### src/rtl/addsub_pkg.sv
// Shared definitions for the digit-serial adder/subtractor: FSM state encoding
// and digit-index sizing helper.
package addsub_pkg;

  typedef enum logic [1:0] {
    ST_IDLE = 2'd0,
    ST_RUN  = 2'd1,
    ST_DONE = 2'd2
  } state_t;

  // Width of the digit index counter; a single-digit datapath still needs one bit.
  function automatic int idx_width(input int ndig);
    return (ndig > 1) ? $clog2(ndig) : 1;
  endfunction

endpackage

### src/rtl/addsub_digit.sv
// One DIGIT-bit ripple slice built from full-adder cells. Also exposes the carry
// into its top bit so the last digit can produce the signed overflow flag.
module addsub_digit import addsub_pkg::*; #(
  parameter int DIGIT = 4
) (
  input  logic [DIGIT-1:0] a,
  input  logic [DIGIT-1:0] b_conditioned,
  input  logic             cin,
  output logic [DIGIT-1:0] sum,
  output logic             cout,
  output logic             c_msb
);

  logic [DIGIT:0] c;

  always_comb begin
    c    = '0;
    sum  = '0;
    c[0] = cin;
    for (int i = 0; i < DIGIT; i++) begin
      sum[i]   = a[i] ^ b_conditioned[i] ^ c[i];
      c[i+1]   = (a[i] & b_conditioned[i]) | (c[i] & (a[i] ^ b_conditioned[i]));
    end
  end

  assign cout  = c[DIGIT];
  assign c_msb = c[DIGIT-1];

endmodule

### src/rtl/addsub_serial.sv
// Digit-serial two's-complement adder/subtractor with valid/ready handshakes.
// Processes DIGIT bits per cycle LSB first; reports carry, overflow and optional saturation.
module addsub_serial import addsub_pkg::*; #(
  parameter int WIDTH = 16,
  parameter int DIGIT = 4
) (
  input  logic             clk,
  input  logic             rst,
  input  logic             in_valid,
  output logic             in_ready,
  input  logic [WIDTH-1:0] X,
  input  logic [WIDTH-1:0] Y,
  input  logic             sub,
  input  logic             sat,
  output logic             out_valid,
  input  logic             out_ready,
  output logic [WIDTH-1:0] S,
  output logic             C,
  output logic             V,
  output logic             busy
);

  localparam int NDIG  = WIDTH / DIGIT;
  localparam int IDX_W = idx_width(NDIG);
  localparam logic [IDX_W-1:0] LAST_IDX = IDX_W'(NDIG - 1);

  state_t             state;
  logic [WIDTH-1:0]   x_q;
  logic [WIDTH-1:0]   y_q;
  logic               sat_q;
  logic               carry;
  logic [IDX_W-1:0]   idx;

  logic [DIGIT-1:0]   a_dig;
  logic [DIGIT-1:0]   b_dig;
  logic [DIGIT-1:0]   sum_dig;
  logic               cout_dig;
  logic               cmsb_dig;
  logic [WIDTH-1:0]   s_next;
  logic               v_next;

  // Clamp to the extreme of the true sign; {C,S} is the exact result, so C is that sign.
  function automatic logic [WIDTH-1:0] saturate(input logic [WIDTH-1:0] raw,
                                                input logic en, input logic ovf,
                                                input logic sign);
    if (en && ovf)
      return sign ? {1'b1, {(WIDTH-1){1'b0}}} : {1'b0, {(WIDTH-1){1'b1}}};
    return raw;
  endfunction

  assign a_dig = x_q[idx*DIGIT +: DIGIT];
  assign b_dig = y_q[idx*DIGIT +: DIGIT];

  addsub_digit #(.DIGIT(DIGIT)) u_digit (
    .a             (a_dig),
    .b_conditioned (b_dig),
    .cin           (carry),
    .sum           (sum_dig),
    .cout          (cout_dig),
    .c_msb         (cmsb_dig)
  );

  always_comb begin
    s_next = S;
    s_next[idx*DIGIT +: DIGIT] = sum_dig;
    v_next = cmsb_dig ^ cout_dig;
  end

  always_ff @(posedge clk or posedge rst) begin
    if (rst) begin
      state     <= ST_IDLE;
      in_ready  <= 1'b1;
      out_valid <= 1'b0;
      busy      <= 1'b0;
      S         <= '0;
      C         <= 1'b0;
      V         <= 1'b0;
      x_q       <= '0;
      y_q       <= '0;
      sat_q     <= 1'b0;
      carry     <= 1'b0;
      idx       <= '0;
    end else begin
      case (state)
        ST_IDLE: begin
          if (in_valid) begin
            x_q      <= X;
            y_q      <= Y ^ {WIDTH{sub}};
            sat_q    <= sat;
            carry    <= sub;
            idx      <= '0;
            state    <= ST_RUN;
            in_ready <= 1'b0;
            busy     <= 1'b1;
          end
        end
        ST_RUN: begin
          if (idx == LAST_IDX) begin
            S         <= saturate(s_next, sat_q, v_next, cout_dig);
            C         <= cout_dig;
            V         <= v_next;
            state     <= ST_DONE;
            out_valid <= 1'b1;
          end else begin
            S     <= s_next;
            carry <= cout_dig;
            idx   <= idx + 1'b1;
          end
        end
        ST_DONE: begin
          if (out_ready) begin
            state     <= ST_IDLE;
            out_valid <= 1'b0;
            in_ready  <= 1'b1;
            busy      <= 1'b0;
          end
        end
        default: begin
          state     <= ST_IDLE;
          out_valid <= 1'b0;
          in_ready  <= 1'b1;
          busy      <= 1'b0;
        end
      endcase
    end
  end

endmodule

### config.mk
export PLATFORM = ihp-sg13g2
export DESIGN_NAME = addsub_serial
export DESIGN_NICKNAME = d
export VERILOG_FILES = /design/src/rtl/addsub_pkg.sv /design/src/rtl/addsub_digit.sv /design/src/rtl/addsub_serial.sv
export SDC_FILE = /design/constraint.sdc
export NUM_CORES = 1
export LEC_CHECK = 0
export ABC_AREA = 1
export BUFFER_PORTS_ARGS = -buffer_cell sg13g2_buf_1
export CAP_MARGIN = 20
export CORE_ASPECT_RATIO = 1.2
export CORE_UTILIZATION = 60
export CTS_CLUSTER_SIZE = 5
export DETAILED_ROUTE_END_ITERATION = 10
export GPL_TIMING_DRIVEN = 0
export HOLD_SLACK_MARGIN = 0.05
export PLACE_DENSITY_LB_ADDON = 0.12
export SLEW_MARGIN = 20
export SYNTH_ARGS = -nofsm -noshare
export SYNTH_HDL_FRONTEND = slang
export SYNTH_SLANG_ARGS = --single-unit
### constraint.sdc
create_clock -name clk -period 3.5 [get_ports clk]
set_clock_uncertainty 0.15 [all_clocks]
set_input_delay 0.525 -clock clk [delete_from_list [all_inputs] [get_ports clk]]
set_output_delay 0.525 -clock clk [all_outputs]
set_load 0.03 [all_outputs]
Yosys cells after proc, flatten, opt, wreduce, memory -nomap -nowiden

Cells that the tools add are included.

Flip-flop bits (word level): 59
Input port bits: 38
Output and inout bits: 21
Logic and storage cells: 84

Add/subtract/negate cells: 2
Eq/ne operators: 7
Shifts and indexed selects: 4
Muxes and demuxes: 26
Bitwise logic cells: 24
Reductions and logical operators: 9

Operators with widths:

| cell                      | number |
|---|---|
| $mux W16                  | 4 |
| $neg A4 Y34               | 1 |
| $shift A4 B34 Y16 const A | 1 |
| $shiftx A4 B34 Y16        | 1 |
| $shiftx A16 B5 Y4         | 2 |
| $bwmux W16                | 1 |
| $xor A16 B16 Y16          | 1 |
| $reduce_and A3 Y1         | 4 |
| $mux W1                   | 10 |
| $mux W2                   | 5 |
| $pmux W1 S3               | 3 |
| $xor A1 B1 Y1             | 9 |
| $and A1 B1 Y1             | 8 |
| $ne A2 B2 Y1 const B      | 4 |
| $pmux W2 S3               | 1 |
| $eq A2 B2 Y1 const B      | 2 |
| $or A1 B1 Y1              | 4 |
| $pmux W2 S2               | 1 |
| $reduce_and A2 Y1         | 2 |
| $add A2 B1 Y2 const B     | 1 |
| $eq A2 B1 Y1 const B      | 1 |
| $logic_not A2 Y1          | 1 |
| $not A1 Y1                | 2 |
| $pmux W1 S2               | 1 |
| 2 further kinds           | 2 |

Logic depth before layout (Yosys ltp)

Gate-level depths: netlist of run 1.

Depth after elaboration: 17
Depth in mapped cells: 18
Mapped depth without buffers: 16

Hierarchy

A second synthesis of run 1 with hierarchy kept.

Cell total of the unflattened synthesis: 310
Area, all modules: 5,289.8 µm²

By module, submodules not included:

| module        | instances | cells each | area each (µm²) | seq. area each (µm²) |
|---|---|---|---|---|
| addsub_serial | 1         | 286        | 5,053.9         | 2,890.3 |
| addsub_digit  | 1         | 24         | 235.9           | 0.0 |

Worst setup path before layout of run 1

Ideal clock, no wire load.

Path kind: reg2reg
From: reg idx[0]
To: reg S[0]
Setup time: 0.120 ns
Arrival: 1.426 ns
Required time: 3.230 ns
Path slack: 1.804 ns
Cell stages (with the launch flop): 18
Path buffers: 2
Period minus slack after synthesis: 1.696 ns
Path through: dfrbpq_1 buf_16 nor2_2 buf_8 nand2_2 o21ai_1 nor2_2 xnor2_1 o21ai_1 nand2_2 nand2_2 nand2_2 nand2_2 nand3_1 nand2_2 nand2_2 nand2_1 nand2_1

Word-level cells in the longest chain between the ends: 17

RTL lines:

| item                                        | RTL line                                 | RTL |
|---|---|---|
| start: declaration                          | addsub_serial.sv:32                      | `logic [IDX_W-1:0] idx;` |
| start signal: assignment                    | addsub_serial.sv:107                     | `idx <= idx + 1'b1;` |
| $shiftx A16 B5 Y4, on equally long branches | addsub_serial.sv:51, addsub_serial.sv:52 |  |
| $xor A1 B1 Y1                               | addsub_digit.sv:21, addsub_digit.sv:22   |  |
| $and A1 B1 Y1                               | addsub_digit.sv:22                       | `c[i+1] = (a[i] & b_conditioned[i]) \| (c[i] & (a[i] ^ b_conditioned[i]));` |
| $or A1 B1 Y1                                | addsub_digit.sv:22                       |  |
| $and A1 B1 Y1                               | addsub_digit.sv:22                       |  |
| $or A1 B1 Y1                                | addsub_digit.sv:22                       |  |
| $and A1 B1 Y1                               | addsub_digit.sv:22                       |  |
| $or A1 B1 Y1                                | addsub_digit.sv:22                       |  |
| $and A1 B1 Y1                               | addsub_digit.sv:22                       |  |
| $or A1 B1 Y1                                | addsub_digit.sv:22                       |  |
| $xor A1 B1 Y1                               | addsub_serial.sv:66                      | `v_next = cmsb_dig ^ cout_dig;` |
| $logic_and A1 B1 Y1                         | addsub_serial.sv:46                      | `if (en && ovf)` |
| $mux W1                                     | addsub_serial.sv:46                      |  |
| $mux W1                                     | addsub_serial.sv:98                      | `if (idx == LAST_IDX) begin` |
| $mux W1                                     | addsub_serial.sv:84                      | `case (state)` |
| $mux W16                                    | addsub_serial.sv:48                      | `return raw;` |
| $mux W16 *                                  | addsub_serial.sv:98                      |  |
| end signal: assignment                      | addsub_serial.sv:99                      | `S <= saturate(s_next, sat_q, v_next, cout_dig);` |
| end signal: assignment                      | addsub_serial.sv:105                     | `S <= s_next;` |
| end: declaration                            | addsub_serial.sv:17                      | `output logic [WIDTH-1:0] S,` |

Mark *: on every way between the ends. The rest lies on a longest branch, timed or not. The select of a mux whose other input is x is not followed.
A chain may end at the register's enable or synchronous reset.

Final worst setup path of run 1

From: reg idx[0]
To: reg S[1]

The elaborated chain is that of the path after synthesis.

==> summary.txt, run 1 <==
WORST SETUP PATH
---------------------------------------------------------------------------------
Crit path max fanout ...............................................            8
Worst path top cell family by delay ................................ simple AND/OR/NAND/NOR gates
Total buffers and inverters traversed by the critical path .........            7
Logic depth of the worst path, buffers included ....................           21
Critical path, cell by cell ........................................ buf_16 > buf_1 > inv_2 > nor2_2 > buf_8 > buf_1 > nand2_1 > nand2_1 > nor2_2 > xnor2_1 > nor2_1 > nor2b_1 > nor2b_2 > nor2b_2 > nor4_2 > nand2_2 > buf_4 > buf_1 > nand2_1 > nand3_1 > nand2_1
Top cell by count, worst path ...................................... sg13g2_nand2_1
Worst Path Arrival .................................................      2610 ps
Kind of end point of the critical path .............................    flip-flop
Type of origin of the critical path ................................    flip-flop
Depth of the most critical reg-to-reg path .........................           21
Critical-path top delay cell ....................................... sg13g2_dfrbpq_1
Largest incremental delay on the critical path .....................       220 ps
CP Data Required Time ..............................................      3560 ps
Category of the most critical setup path ........................... flip-flop to flip-flop

CTS
---------------------------------------------------------------------------------
CTS root buffer .................................................... sg13g2_buf_4
TritonCTS clock tree ...............................................        built
H-tree levels ......................................................            4
Hold-fix buffers at CTS ............................................            0
Clock slew seen by the registers of the worst setup and hold paths .        30 ps
Post-CTS Setup Inserts .............................................            0
Clock latency at the later pin of the worst-skew pair ..............       330 ps
Post-cts repair resize count .......................................            0
CTS Buf Count ......................................................           17
Clock sinks ........................................................           59
Buffer levels on the longest clock path ............................            2

LOGIC SYNTHESIS
---------------------------------------------------------------------------------
Post-synthesis net count ...........................................          377
Number of warnings reported in the yosys synthesis log .............            1
Cell area after synthesis ..........................................    5580 um^2
Post-synthesis average cell area ...................................    16.5 um^2
Number of distinct library cells after synthesis ...................           26
Gate count of the mapped netlist ...................................          339
Proportion of synthesized chip area in sequential cells ............        51.8%
Count of state elements after synthesis ............................           59

TIMING
---------------------------------------------------------------------------------
Final TNS setup ....................................................         0 ps
Max transition margin ..............................................        89.8%
Final cycle utilization of the critical path .......................        72.6%
Max Freq ...........................................................      394 MHz
Measured slew at the worst slew-check pin ..........................       255 ps
Final setup violation count ........................................            0
Fin crit period ....................................................      2540 ps
Final slew viol count ..............................................            0
Max-fanout violation count .........................................            1
RSZ-0062 raised after global routing ...............................        false
Number of hold-slack violations in the final timing report .........            0

FINISH
---------------------------------------------------------------------------------
Antenna diode count ................................................            0
Area overhead of the layout relative to synthesis ..................        17.9%
Number of filler instances in the final layout .....................          407
Layout cell share with drive strength beyond 1 .....................        10.7%
Cell area after layout .............................................    6580 um^2
Net count of the finished layout ...................................          476

FLOORPLANNING
---------------------------------------------------------------------------------
Well Taps ..........................................................            0
Die footprint ......................................................   17300 um^2
Placement row count ................................................           27
Area of the core ...................................................    8920 um^2
Die span in y ......................................................       141 um
Die Width ..........................................................       123 um
Initial standard-cell utilization of the core ......................        62.6%
IO Pins ............................................................           59

ROUTING
---------------------------------------------------------------------------------
Vias/cell ..........................................................         5.83
Number of remaining DRC errors .....................................            0
Vias post-DR .......................................................         2569
Number of optimization iterations in the first detailed-route pass .            4
Routed length per instance .........................................      24.3 um
Detailed Route WL ..................................................     10700 um
Final ANT Viol Nets ................................................            0
Violation count after the first detailed-routing iteration .........          202

GLOBAL ROUTE
---------------------------------------------------------------------------------
Overflow left after global routing .................................            0
Number of antenna violations at the first check in global routing ..            0
Gr usage total .....................................................        8.98%
Via count of the first global-routing pass .........................         2567
Largest net degree at the start of global routing ..................           17
Wire length of the first global-routing pass .......................     17000 um

OUTCOME
---------------------------------------------------------------------------------
Violations in the final reports .................................... max-fanout violations
Run status ......................................................... complete, but fails checks

JOB
---------------------------------------------------------------------------------
Total of max-cap violations ........................................            0

PLACED DESIGN
---------------------------------------------------------------------------------
PortBufs ...........................................................           57
Instance area after placement ......................................    6170 um^2
Placer's final routability congestion estimate .....................        0.490
Detailed-placement wirelength estimate .............................      8560 um

POWER AND IR DROP
---------------------------------------------------------------------------------
Post-layout total power ............................................      3340 uW
P per Cell Area ....................................................  507 nW/um^2
Standby leakage power ..............................................     0.189 uW
Worst voltage drop across the vdd grid .............................      14.5 mV

MIN PATH
---------------------------------------------------------------------------------
Min-delay worst type ............................................... flip-flop to flip-flop
Hold path depth ....................................................            2

path summary, 6_finish.rpt:
check / from / to / slack (ps)
max: idx[0] / S[1] / 960
min: y_q[8] / y_q[8] / 140
max reg2reg: idx[0] / S[1] / 960
min reg2reg: y_q[8] / y_q[8] / 140
max in group asynchronous: rst / y_q[7] / 2070
min in group asynchronous: rst / y_q[2] / 550
cells by family (layout without fill, tap and decap cells):
logic type / after synthesis / count (layout) / share of synthesized area [%]
simple gates: 158 / 158 / 23.1
flops: 59 / 59 / 51.8
compound gates: 43 / 43 / 7.37
buf+inv: 40 / 142 / 6.53
xor+xnor: 22 / 22 / 5.72
mux: 17 / 17 / 5.52
sequential cells by signal, summed over array words and instances, names as in the netlist:
| name | cells |
|---|---|
| idx | 2 |
| S | 16 |
| sat_q | 1 |
| busy | 1 |
| in_ready | 1 |
| state | 2 |
| C | 1 |
| V | 1 |
| out_valid | 1 |
| x_q | 16 |
| y_q | 16 |
| carry | 1 |
final cells by class:
cell class,instances,area [um^2],area share (%)
plain buffers,16,229,3.47
clock buffers,17,392,5.95
repair buffers,80,581,8.82
clock inverters,5,27.2,0.413
inverters,24,136,2.07
multi-input cells,240,2330,35.4
flip-flops and latches,59,2890,43.9
cells in the final DEF (no fill, tap or decap), types with 4 or more instances in the layout:
| cell type | instances |
|---|---|
| sg13g2_nand2_1 | 95 |
| sg13g2_buf_1 | 89 |
| sg13g2_dfrbpq_1 | 59 |
| sg13g2_inv_1 | 26 |
| sg13g2_o21ai_1 | 25 |
| sg13g2_nand3_1 | 23 |
| sg13g2_buf_8 | 20 |
| sg13g2_xnor2_1 | 20 |
| sg13g2_mux2_1 | 17 |
| sg13g2_nor2_1 | 14 |
| sg13g2_nand2_2 | 13 |
| sg13g2_a22oi_1 | 10 |
| sg13g2_a21oi_1 | 7 |
| sg13g2_nor2_2 | 4 |
stage by stage:
stage	setup WS, ps	instances	utilization, %	hold WS (ps)
global route	716	441	73.9	151
finish	959	441	73.9	137
detailed placement	1020	419	69.1	131
global placement	1200	396	67.3	128
floorplan	1580	339	-	117
CTS	984	441	73.9	141
cells in the mapped netlist:
cell | number | area (um^2)
sg13g2_buf_16 | 1 | 45.4
sg13g2_nand2_2 | 13 | 142
sg13g2_nand3b_1 | 1 | 12.7
sg13g2_buf_4 | 1 | 14.5
sg13g2_a21o_1 | 1 | 12.7
sg13g2_or2_1 | 1 | 9.07
sg13g2_buf_1 | 9 | 65.3
sg13g2_a22oi_1 | 10 | 108
sg13g2_buf_2 | 1 | 9.07
sg13g2_xnor2_1 | 20 | 290
sg13g2_nor4_2 | 1 | 21.8
sg13g2_a21oi_1 | 7 | 63.5
sg13g2_buf_8 | 4 | 94.3
sg13g2_nor2b_1 | 3 | 27.2
sg13g2_nand2b_1 | 1 | 9.07
sg13g2_o21ai_1 | 25 | 227
sg13g2_dfrbpq_1 | 59 | 2890
sg13g2_nor2_2 | 4 | 43.5
sg13g2_nand2_1 | 95 | 689
sg13g2_nor2b_2 | 2 | 25.4
sg13g2_xor2_1 | 2 | 29.0
sg13g2_inv_2 | 3 | 21.8
sg13g2_nor2_1 | 14 | 102
sg13g2_nand3_1 | 23 | 209
sg13g2_mux2_1 | 17 | 308
sg13g2_inv_1 | 21 | 114
power by group:
part           internal (uW)  total [uW]  switching (uW)
logic                    517        1360             839
registers               1340        1440             101
clock network            348         540             192
total                   2200        3340            1130
metal layers:
layer / GRT usage [%] / vias up / wire [um]
Metal1: - / 1352 / -
Metal2: 25.8 / 1152 / 6080
Metal3: 12.0 / 65 / 4150
Metal4: 0.110 / 0 / 506
Metal5: 0 / - / 0
worst register-to-register path, stage delays in order, from the launching register on:
cell and delay (ps):
sg13g2_dfrbpq_1 220, sg13g2_buf_16 90, sg13g2_buf_1 170, sg13g2_inv_2 80, sg13g2_nor2_2 90, sg13g2_buf_8 90, sg13g2_buf_1 190, sg13g2_nand2_1 110
sg13g2_nand2_1 70, sg13g2_nor2_2 50, sg13g2_xnor2_1 140, sg13g2_nor2_1 90, sg13g2_nor2b_1 70, sg13g2_nor2b_2 60, sg13g2_nor2b_2 50, sg13g2_nor4_2 140
sg13g2_nand2_2 110, sg13g2_buf_4 100, sg13g2_buf_1 130, sg13g2_nand2_1 70, sg13g2_nand3_1 90, sg13g2_nand2_1 40
(Power assumes the default switching activity.)
==> inputs of run 2 (changes only) <==
ABC_AREA = 0   (was 1)
CORE_UTILIZATION = 56   (was 60)
clock period = 2.4 ns   (was 3.5 ns; I/O delays follow)
==> run 2 against run 1 <==
  * The run still ends with max-fanout violations unresolved
  * Worst setup slack worse by 710 ps
  * Wire length increased by 2.7%
  * Via count increased by 2.5%
  * Register-to-register slack worse by 710 ps
  * Design area rose by 6.0%
  * Largest cell class unchanged
  * Sequential cell count unchanged
  * Synthesized cell count is 7.1% lower
==> summary.txt, run 2 <==
JOB
-------------------------------------------------------------------------------------
Total of max-cap violations ............................................            0   unchanged

WORST SETUP PATH
-------------------------------------------------------------------------------------
Category of the most critical setup path ............................... flip-flop to flip-flop
Depth of the most critical reg-to-reg path .............................            9   -57%
Worst Path Arrival .....................................................      2200 ps   -410 ps
Type of origin of the critical path ....................................    flip-flop
End of the worst register-to-register path .............................         S[6]
Kind of end point of the critical path .................................    flip-flop
R2r setup slk ..........................................................       240 ps   -710 ps
Startpoint of the lowest-slack register-to-register path ...............       idx[0]
CP Data Required Time ..................................................      2450 ps   -1110 ps
Crit path max fanout ...................................................            8   unchanged

FLOORPLANNING
-------------------------------------------------------------------------------------
Die footprint ..........................................................   18600 um^2   +7.4%
IO Pins ................................................................           59   unchanged
Die span in y ..........................................................       146 um   +3.7%
Well Taps ..............................................................            0   unchanged
Initial standard-cell utilization of the core ..........................        58.9%   -3.7 points
Area of the core .......................................................    9750 um^2   +9.4%
Die Width ..............................................................       127 um   +3.6%
Placement row count ....................................................           28   +3.7%

ROUTING
-------------------------------------------------------------------------------------
Detailed Route WL ......................................................     11000 um   +2.7%
Routed length per instance .............................................      25.5 um   +4.6%
Vias/cell ..............................................................         6.08   +4.4%
Final ANT Viol Nets ....................................................            0   unchanged
Vias post-DR ...........................................................         2634   +2.5%
Number of remaining DRC errors .........................................            0   unchanged
Number of optimization iterations in the first detailed-route pass .....            4   unchanged
Violation count after the first detailed-routing iteration .............          139   -31%
Metal4 wirelength from detailed routing ................................       294 um   -42%
Routed wire length on Metal3 ...........................................      4430 um   +6.8%
Metal2 routed wirelength after detailed routing ........................      6310 um   +3.7%

GLOBAL ROUTE
-------------------------------------------------------------------------------------
Largest net degree at the start of global routing ......................           17   unchanged
Number of antenna violations at the first check in global routing ......            0   unchanged
Overflow left after global routing .....................................            0   unchanged
Wire length of the first global-routing pass ...........................     17200 um   +1.4%
Via count of the first global-routing pass .............................         2680   +4.4%
Gr usage total .........................................................        8.40%   -0.58 points

CTS
-------------------------------------------------------------------------------------
CTS root buffer ........................................................ sg13g2_buf_4
Clock slew seen by the registers of the worst setup and hold paths .....        30 ps   about the same
TritonCTS clock tree ...................................................        built
Clock sinks ............................................................           59   unchanged
CTS Buf Count ..........................................................           17   unchanged
Buffer levels on the longest clock path ................................            2   unchanged
Clock latency at the later pin of the worst-skew pair ..................       330 ps   about the same
H-tree levels ..........................................................            4   unchanged

TIMING
-------------------------------------------------------------------------------------
Final cycle utilization of the critical path ...........................        89.8%   +17 points
Max transition margin ..................................................        85.3%   -4.5 points
Max-fanout violation count .............................................            1   unchanged
Number of hold-slack violations in the final timing report .............            0   unchanged
Final TNS setup ........................................................         0 ps   unchanged
Max Freq ...............................................................      464 MHz   +18%
Final slew viol count ..................................................            0   unchanged
Worst path setup slack after routing ...................................       245 ps   -714 ps
Fin crit period ........................................................      2160 ps   -386 ps
Measured slew at the worst slew-check pin ..............................       368 ps   +114 ps
Final setup violation count ............................................            0   unchanged
RSZ-0062 raised after global routing ...................................        false

LOGIC SYNTHESIS
-------------------------------------------------------------------------------------
Post-synthesis share of cell area spent on xor and xnor gates ..........        6.06%   +0.35 points
Post-synthesis net count ...............................................          353   -6.4%
Number of warnings reported in the yosys synthesis log .................            1   unchanged
Most common cell in the netlist ........................................ sg13g2_dfrbpq_1
Cell area after synthesis ..............................................    5740 um^2   +2.9%
Simple-gate area share of the yosys netlist ............................        14.1%   -9.0 points
Mux cell area share after synthesis ....................................        12.3%   +6.7 points
Gate count of the mapped netlist .......................................          315   -7.1%
Post-synthesis average cell area .......................................    18.2 um^2   +11%
Area share of the largest cell type after synthesis ....................        50.3%   -1.4 points
Top cell types by occurrence after synthesis ........................... sg13g2_dfrbpq_1, sg13g2_nor2_1, sg13g2_a21oi_1
Proportion of synthesized chip area in sequential cells ................        50.3%   -1.4 points
Flip-flop cell with the highest count after synthesis .................. sg13g2_dfrbpq_1
Cell types with the largest area share after synthesis ................. sg13g2_dfrbpq_1, sg13g2_mux2_1, sg13g2_xnor2_1, sg13g2_mux4_1, sg13g2_a21oi_1
Number of distinct library cells after synthesis .......................           28   +7.7%
Main combinational cell family by area after synthesis ................. simple AND/OR/NAND/NOR gates
Share of the synthesized area in compound gates (AO/OA/AOI/OAI) ........        13.1%   +5.7 points
Count of state elements after synthesis ................................           59   unchanged
Largest area contributor in the synthesized netlist .................... sg13g2_dfrbpq_1

PLACED DESIGN
-------------------------------------------------------------------------------------
Placer's final routability congestion estimate .........................        0.500   +2.1%
Pre-CTS WS .............................................................     -4.17 ps   -1020 ps
Instance area after placement ..........................................    6330 um^2   +2.7%
Detailed-placement wirelength estimate .................................      8530 um   -0.38%
PortBufs ...............................................................           57   unchanged

FINISH
-------------------------------------------------------------------------------------
Biggest registers after layout ......................................... S (16), x_q (16), y_q (16)
Most frequent standard cell in the layout excluding fill and tap cells . sg13g2_buf_1
Layout cell share with drive strength beyond 1 .........................        6.24%   -4.4 points
Cell area after layout .................................................    6980 um^2   +6.0%
Most frequent cells in the layout ...................................... sg13g2_buf_1, sg13g2_dfrbpq_1, sg13g2_nor2_1
Storage cell area ......................................................    2890 um^2   unchanged
Area overhead of the layout relative to synthesis ......................        21.5%
Net count of the finished layout .......................................          468   -1.7%
Total area of multi-input combinational cells ..........................    2610 um^2   +12%
Antenna diode count ....................................................            0   unchanged
Number of filler instances in the final layout .........................          449   +10%

OUTCOME
-------------------------------------------------------------------------------------
Violations in the final reports ........................................ max-fanout violations
Run status ............................................................. complete, but fails checks

MIN PATH
-------------------------------------------------------------------------------------
Hold endpoint ..........................................................       x_q[2]
Startpoint of the most critical hold path ..............................         X[2]
Min-delay worst type ................................................... input port to flip-flop
Hold path depth ........................................................            2   unchanged

run 2: critical path, cell delays in order, from the launching register on:
cell and delay [ps]:
sg13g2_dfrbpq_1 210, sg13g2_buf_16 90, sg13g2_buf_2 180, sg13g2_mux4_1 360
sg13g2_a22oi_1 180, sg13g2_a21oi_2 130, sg13g2_o21ai_1 260, sg13g2_nand4_1 280
sg13g2_o21ai_1 90, sg13g2_a221oi_1 90
run 2: cell families (layout without fill, tap and decap cells):
| logic type | Yosys count | count (layout) |
|---|---|---|
| and+or+nand+nor | 96 | 96 |
| AOI/OAI and AO/OA | 75 | 75 |
| DFF | 59 | 59 |
| buffers and inverters | 31 | 149 |
| muxes | 30 | 30 |
| xor gates and xnor gates | 24 | 24 |
run 2: layer usage:
metal / track usage [%] / part of all wire [%]
Metal2: 22.0 / 57
Metal5: 0 / 0
Metal4: 0.272 / 2.7
Metal3: 12.3 / 40
run 2: repair_timing:
item / 4_1_cts / 5_1_grt
hold endpoints to repair: 1 / 11
gates cloned: 0 / 0
hold buffers: 1 / 11
setup buffers: 1 / 2
pin swaps: 1 / 1
resized for setup: 0 / 1
setup endpoints to repair: 5 / 16
run 2: how the worst max path moves through the flow:
stage	from	to	slack [ps]	depth (start not counted)
floorplan	idx[0]	S[2]	640	8
global placement	rst	in_ready	260	2
detailed placement	idx[0]	S[2]	-4	9
CTS	idx[0]	S[9]	30	9
global route	idx[0]	S[9]	80	9
finish	idx[0]	S[6]	240	9
run 2: layout make-up:
type / count / share of cell area [%]
plain buffers: 15 / 2.18
multi-input cells: 225 / 37.5
repair buffers: 96 / 11.7
clock inverters: 5 / 0.390
inverters: 16 / 1.25
clock buffers: 17 / 5.61
flip-flops and latches: 59 / 41.4
run 2: through the flow:
stage	cells	util, %	hold slack, ps
finish	433	71.6	70.9
global route	433	71.6	47.4
CTS	420	69.5	54.7
detailed placement	396	64.9	125
global placement	372	63.1	122
floorplan	315	-	129
Power of run 2 is left out: the tool's default activity adds up to more than one toggle a clock period on the data nets, which glitch-free logic cannot reach.
==> inputs of run 3 (changes only) <==
CORE_UTILIZATION = 45   (was 56)
==> run 3 against run 2 <==
  * The flow still finishes with violations (max-fanout violations)
  * Sequential share of layout area rose by 0.097 points
  * Core utilization fell by 16 points
  * Global-route usage is 1.0 points lower
  * Fmax fell by 2.4%
  * Sequential cell count is the same
  * Via count increased by 0.57%
  * Clock-buffer cell count stayed put
  * Design area down 0.23%
  * Highest routed layer is now Metal5
  * Register-to-register slack got worse by 50 ps
==> summary.txt, run 3 (synthesis gave the netlist of run 2 again) <==
OUTCOME
-------------------------------------------------------------------------------------
Run status ............................................................. complete, but fails checks
Violations in the final reports ........................................ max-fanout violations

PLACED DESIGN
-------------------------------------------------------------------------------------
Detailed-placement wirelength estimate .................................      8910 um   +4.5%
PortBufs ...............................................................           57   unchanged
Placer's final routability congestion estimate .........................        0.482   -3.7%
Pre-CTS WS .............................................................     -57.5 ps   -53.3 ps

TIMING
-------------------------------------------------------------------------------------
Worst path setup slack after routing ...................................       191 ps   -53.4 ps
Number of hold-slack violations in the final timing report .............            0   unchanged
Max Freq ...............................................................      453 MHz   -2.4%
Final cycle utilization of the critical path ...........................        92.0%   +2.2 points
Max-fanout violation count .............................................            1   unchanged
Final setup violation count ............................................            0   unchanged
Max transition margin ..................................................        84.3%   -1.1 points
Final slew viol count ..................................................            0   unchanged
Measured slew at the worst slew-check pin ..............................       395 ps   +26.5 ps
Fin crit period ........................................................      2210 ps   +53.4 ps
RSZ-0062 raised after global routing ...................................        false

FLOORPLANNING
-------------------------------------------------------------------------------------
Die footprint ..........................................................   21900 um^2   +18%
Well Taps ..............................................................            0   unchanged
Die span in y ..........................................................       159 um   +8.8%
Placement row count ....................................................           32   +14%
Area of the core .......................................................   12400 um^2   +27%
Initial standard-cell utilization of the core ..........................        46.2%   -13 points
Die Width ..............................................................       138 um   +8.4%
IO Pins ................................................................           59   unchanged

CTS
-------------------------------------------------------------------------------------
CTS root buffer ........................................................ sg13g2_buf_4
TritonCTS clock tree ...................................................        built
Clock sinks ............................................................           59   unchanged
Buffer levels on the longest clock path ................................            2   unchanged
CTS Buf Count ..........................................................           17   unchanged
H-tree levels ..........................................................            4   unchanged
Clock slew seen by the registers of the worst setup and hold paths .....        30 ps   about the same
Clock latency at the later pin of the worst-skew pair ..................       330 ps   about the same

FINISH
-------------------------------------------------------------------------------------
Total area of multi-input combinational cells ..........................    2610 um^2   unchanged
Most frequent cells in the layout ...................................... sg13g2_buf_1, sg13g2_dfrbpq_1, sg13g2_nor2_1
Most frequent standard cell in the layout excluding fill and tap cells . sg13g2_buf_1
Biggest registers after layout ......................................... S (16), x_q (16), y_q (16)
Net count of the finished layout .......................................          467   -0.21%
Area overhead of the layout relative to synthesis ......................        21.2%
Number of filler instances in the final layout .........................          707   +57%
Storage cell area ......................................................    2890 um^2   unchanged
Antenna diode count ....................................................            0   unchanged
Share of the core filled with cells ....................................        56.0%   -16 points
Layout cell share with drive strength beyond 1 .........................        6.25%   +0.014 points

MIN PATH
-------------------------------------------------------------------------------------
Min-delay worst type ................................................... input port to flip-flop
Startpoint of the most critical hold path ..............................         X[1]

WORST SETUP PATH
-------------------------------------------------------------------------------------
CP Data Required Time ..................................................      2430 ps   -20 ps
Crit path max fanout ...................................................            8   unchanged
Critical path, cell by cell ............................................ buf_16 > buf_2 > mux4_1 > a22oi_1 > a21o_1 > mux2_1 > nand3_1 > nand2_2 > a221oi_1
Worst Path Arrival .....................................................      2240 ps   +40 ps
Startpoint of the lowest-slack register-to-register path ...............       idx[0]
Kind of end point of the critical path .................................    flip-flop
Type of origin of the critical path ....................................    flip-flop
Critical-path top delay cell ........................................... sg13g2_mux4_1
Largest incremental delay on the critical path .........................       370 ps   about the same
Critical path origin ...................................................       idx[0]
Category of the most critical setup path ............................... flip-flop to flip-flop

GLOBAL ROUTE
-------------------------------------------------------------------------------------
Number of antenna violations at the first check in global routing ......            0   unchanged
Overflow left after global routing .....................................            0   unchanged
Layer carrying the most global-route usage .............................       Metal2
Routing usage on Metal4 ................................................           0%   -0.27 points
Via count of the first global-routing pass .............................         2720   +1.5%
Gr usage total .........................................................        7.39%   -1.0 points
Largest net degree at the start of global routing ......................           17   unchanged
Wire length of the first global-routing pass ...........................     17900 um   +4.1%
GR Metal2 Demand/Resource ..............................................        19.7%   -2.3 points
Metal3 track demand over resource in global routing ....................        11.0%   -1.3 points

ROUTING
-------------------------------------------------------------------------------------
Routed length per instance .............................................      26.3 um   +3.4%
Number of optimization iterations in the first detailed-route pass .....            6   +2
Metal4 wirelength from detailed routing ................................       428 um   +46%
Number of remaining DRC errors .........................................            0   unchanged
Metal2 routed wirelength after detailed routing ........................      6170 um   -2.2%
Routed wire length on Metal3 ...........................................      4780 um   +7.9%
Vias post-DR ...........................................................         2649   +0.57%
Violation count after the first detailed-routing iteration .............          182   +31%
Vias/cell ..............................................................         6.13   +0.80%
Detailed Route WL ......................................................     11400 um   +3.2%
Final ANT Viol Nets ....................................................            0   unchanged

JOB
-------------------------------------------------------------------------------------
Total of max-cap violations ............................................            0   unchanged

-- run 3: cell types whose count changed in the layout (fill, tap and decap cells not counted), sizes merged --
cell | before | now
dlygate4sd3 | 12 | 11
-- run 3: final timing paths --
kind	end	slack, ps	cells after the start
setup / recovery	S[9]	190	9
hold / removal	x_q[1]	70	2
setup reg to reg	S[9]	190	9
hold reg to reg	S[15]	130	2
max in group asynchronous	y_q[1]	1380	5
min in group asynchronous	x_q[6]	370	4
-- run 3: critical path: cells and delay by family (launching register included) --
family                 cells  cell delay [ps]
DFF                        1              220
muxes                      2              570
and+or+nand+nor            2              240
buffers and inverters      2              300
AOI/OAI and AO/OA          3              600
-- run 3: layer usage --
layer	up-vias	share of wire, %
Metal5	-	0.0088
Metal4	2	3.8
Metal3	64	42
Metal2	1182	54
Metal1	1401	-
-- run 3: area by class of cell --
type | instances | area share, %
Buffer | 15 | 2.19
Clock buffer | 17 | 5.63
Clock inverter | 5 | 0.391
Inverter | 16 | 1.25
Multi-Input combinational cell | 225 | 37.5
Sequential cell | 59 | 41.5
Timing Repair Buffer | 95 | 11.5
-- run 3: repair_timing --
action,4_1_cts,5_1_grt
setup endpoints to repair,9,5
setup buffers,1,1
gates resized for setup,1,0
pin swaps,1,1
hold buffers,2,9
hold endpoints to repair,2,9
-- run 3: stage by stage --
stage	instance area, um^2	instances	hold slack (ps)	TNS, ps
after CTS	6810	422	50.0	0
final	6960	432	71.5	0
after global routing	6960	432	49.4	0
after detailed placement	6340	397	125	-309
after global placement	6160	372	121	0
after floorplan	5740	315	129	0
Power of run 3 is left out for the same reason.
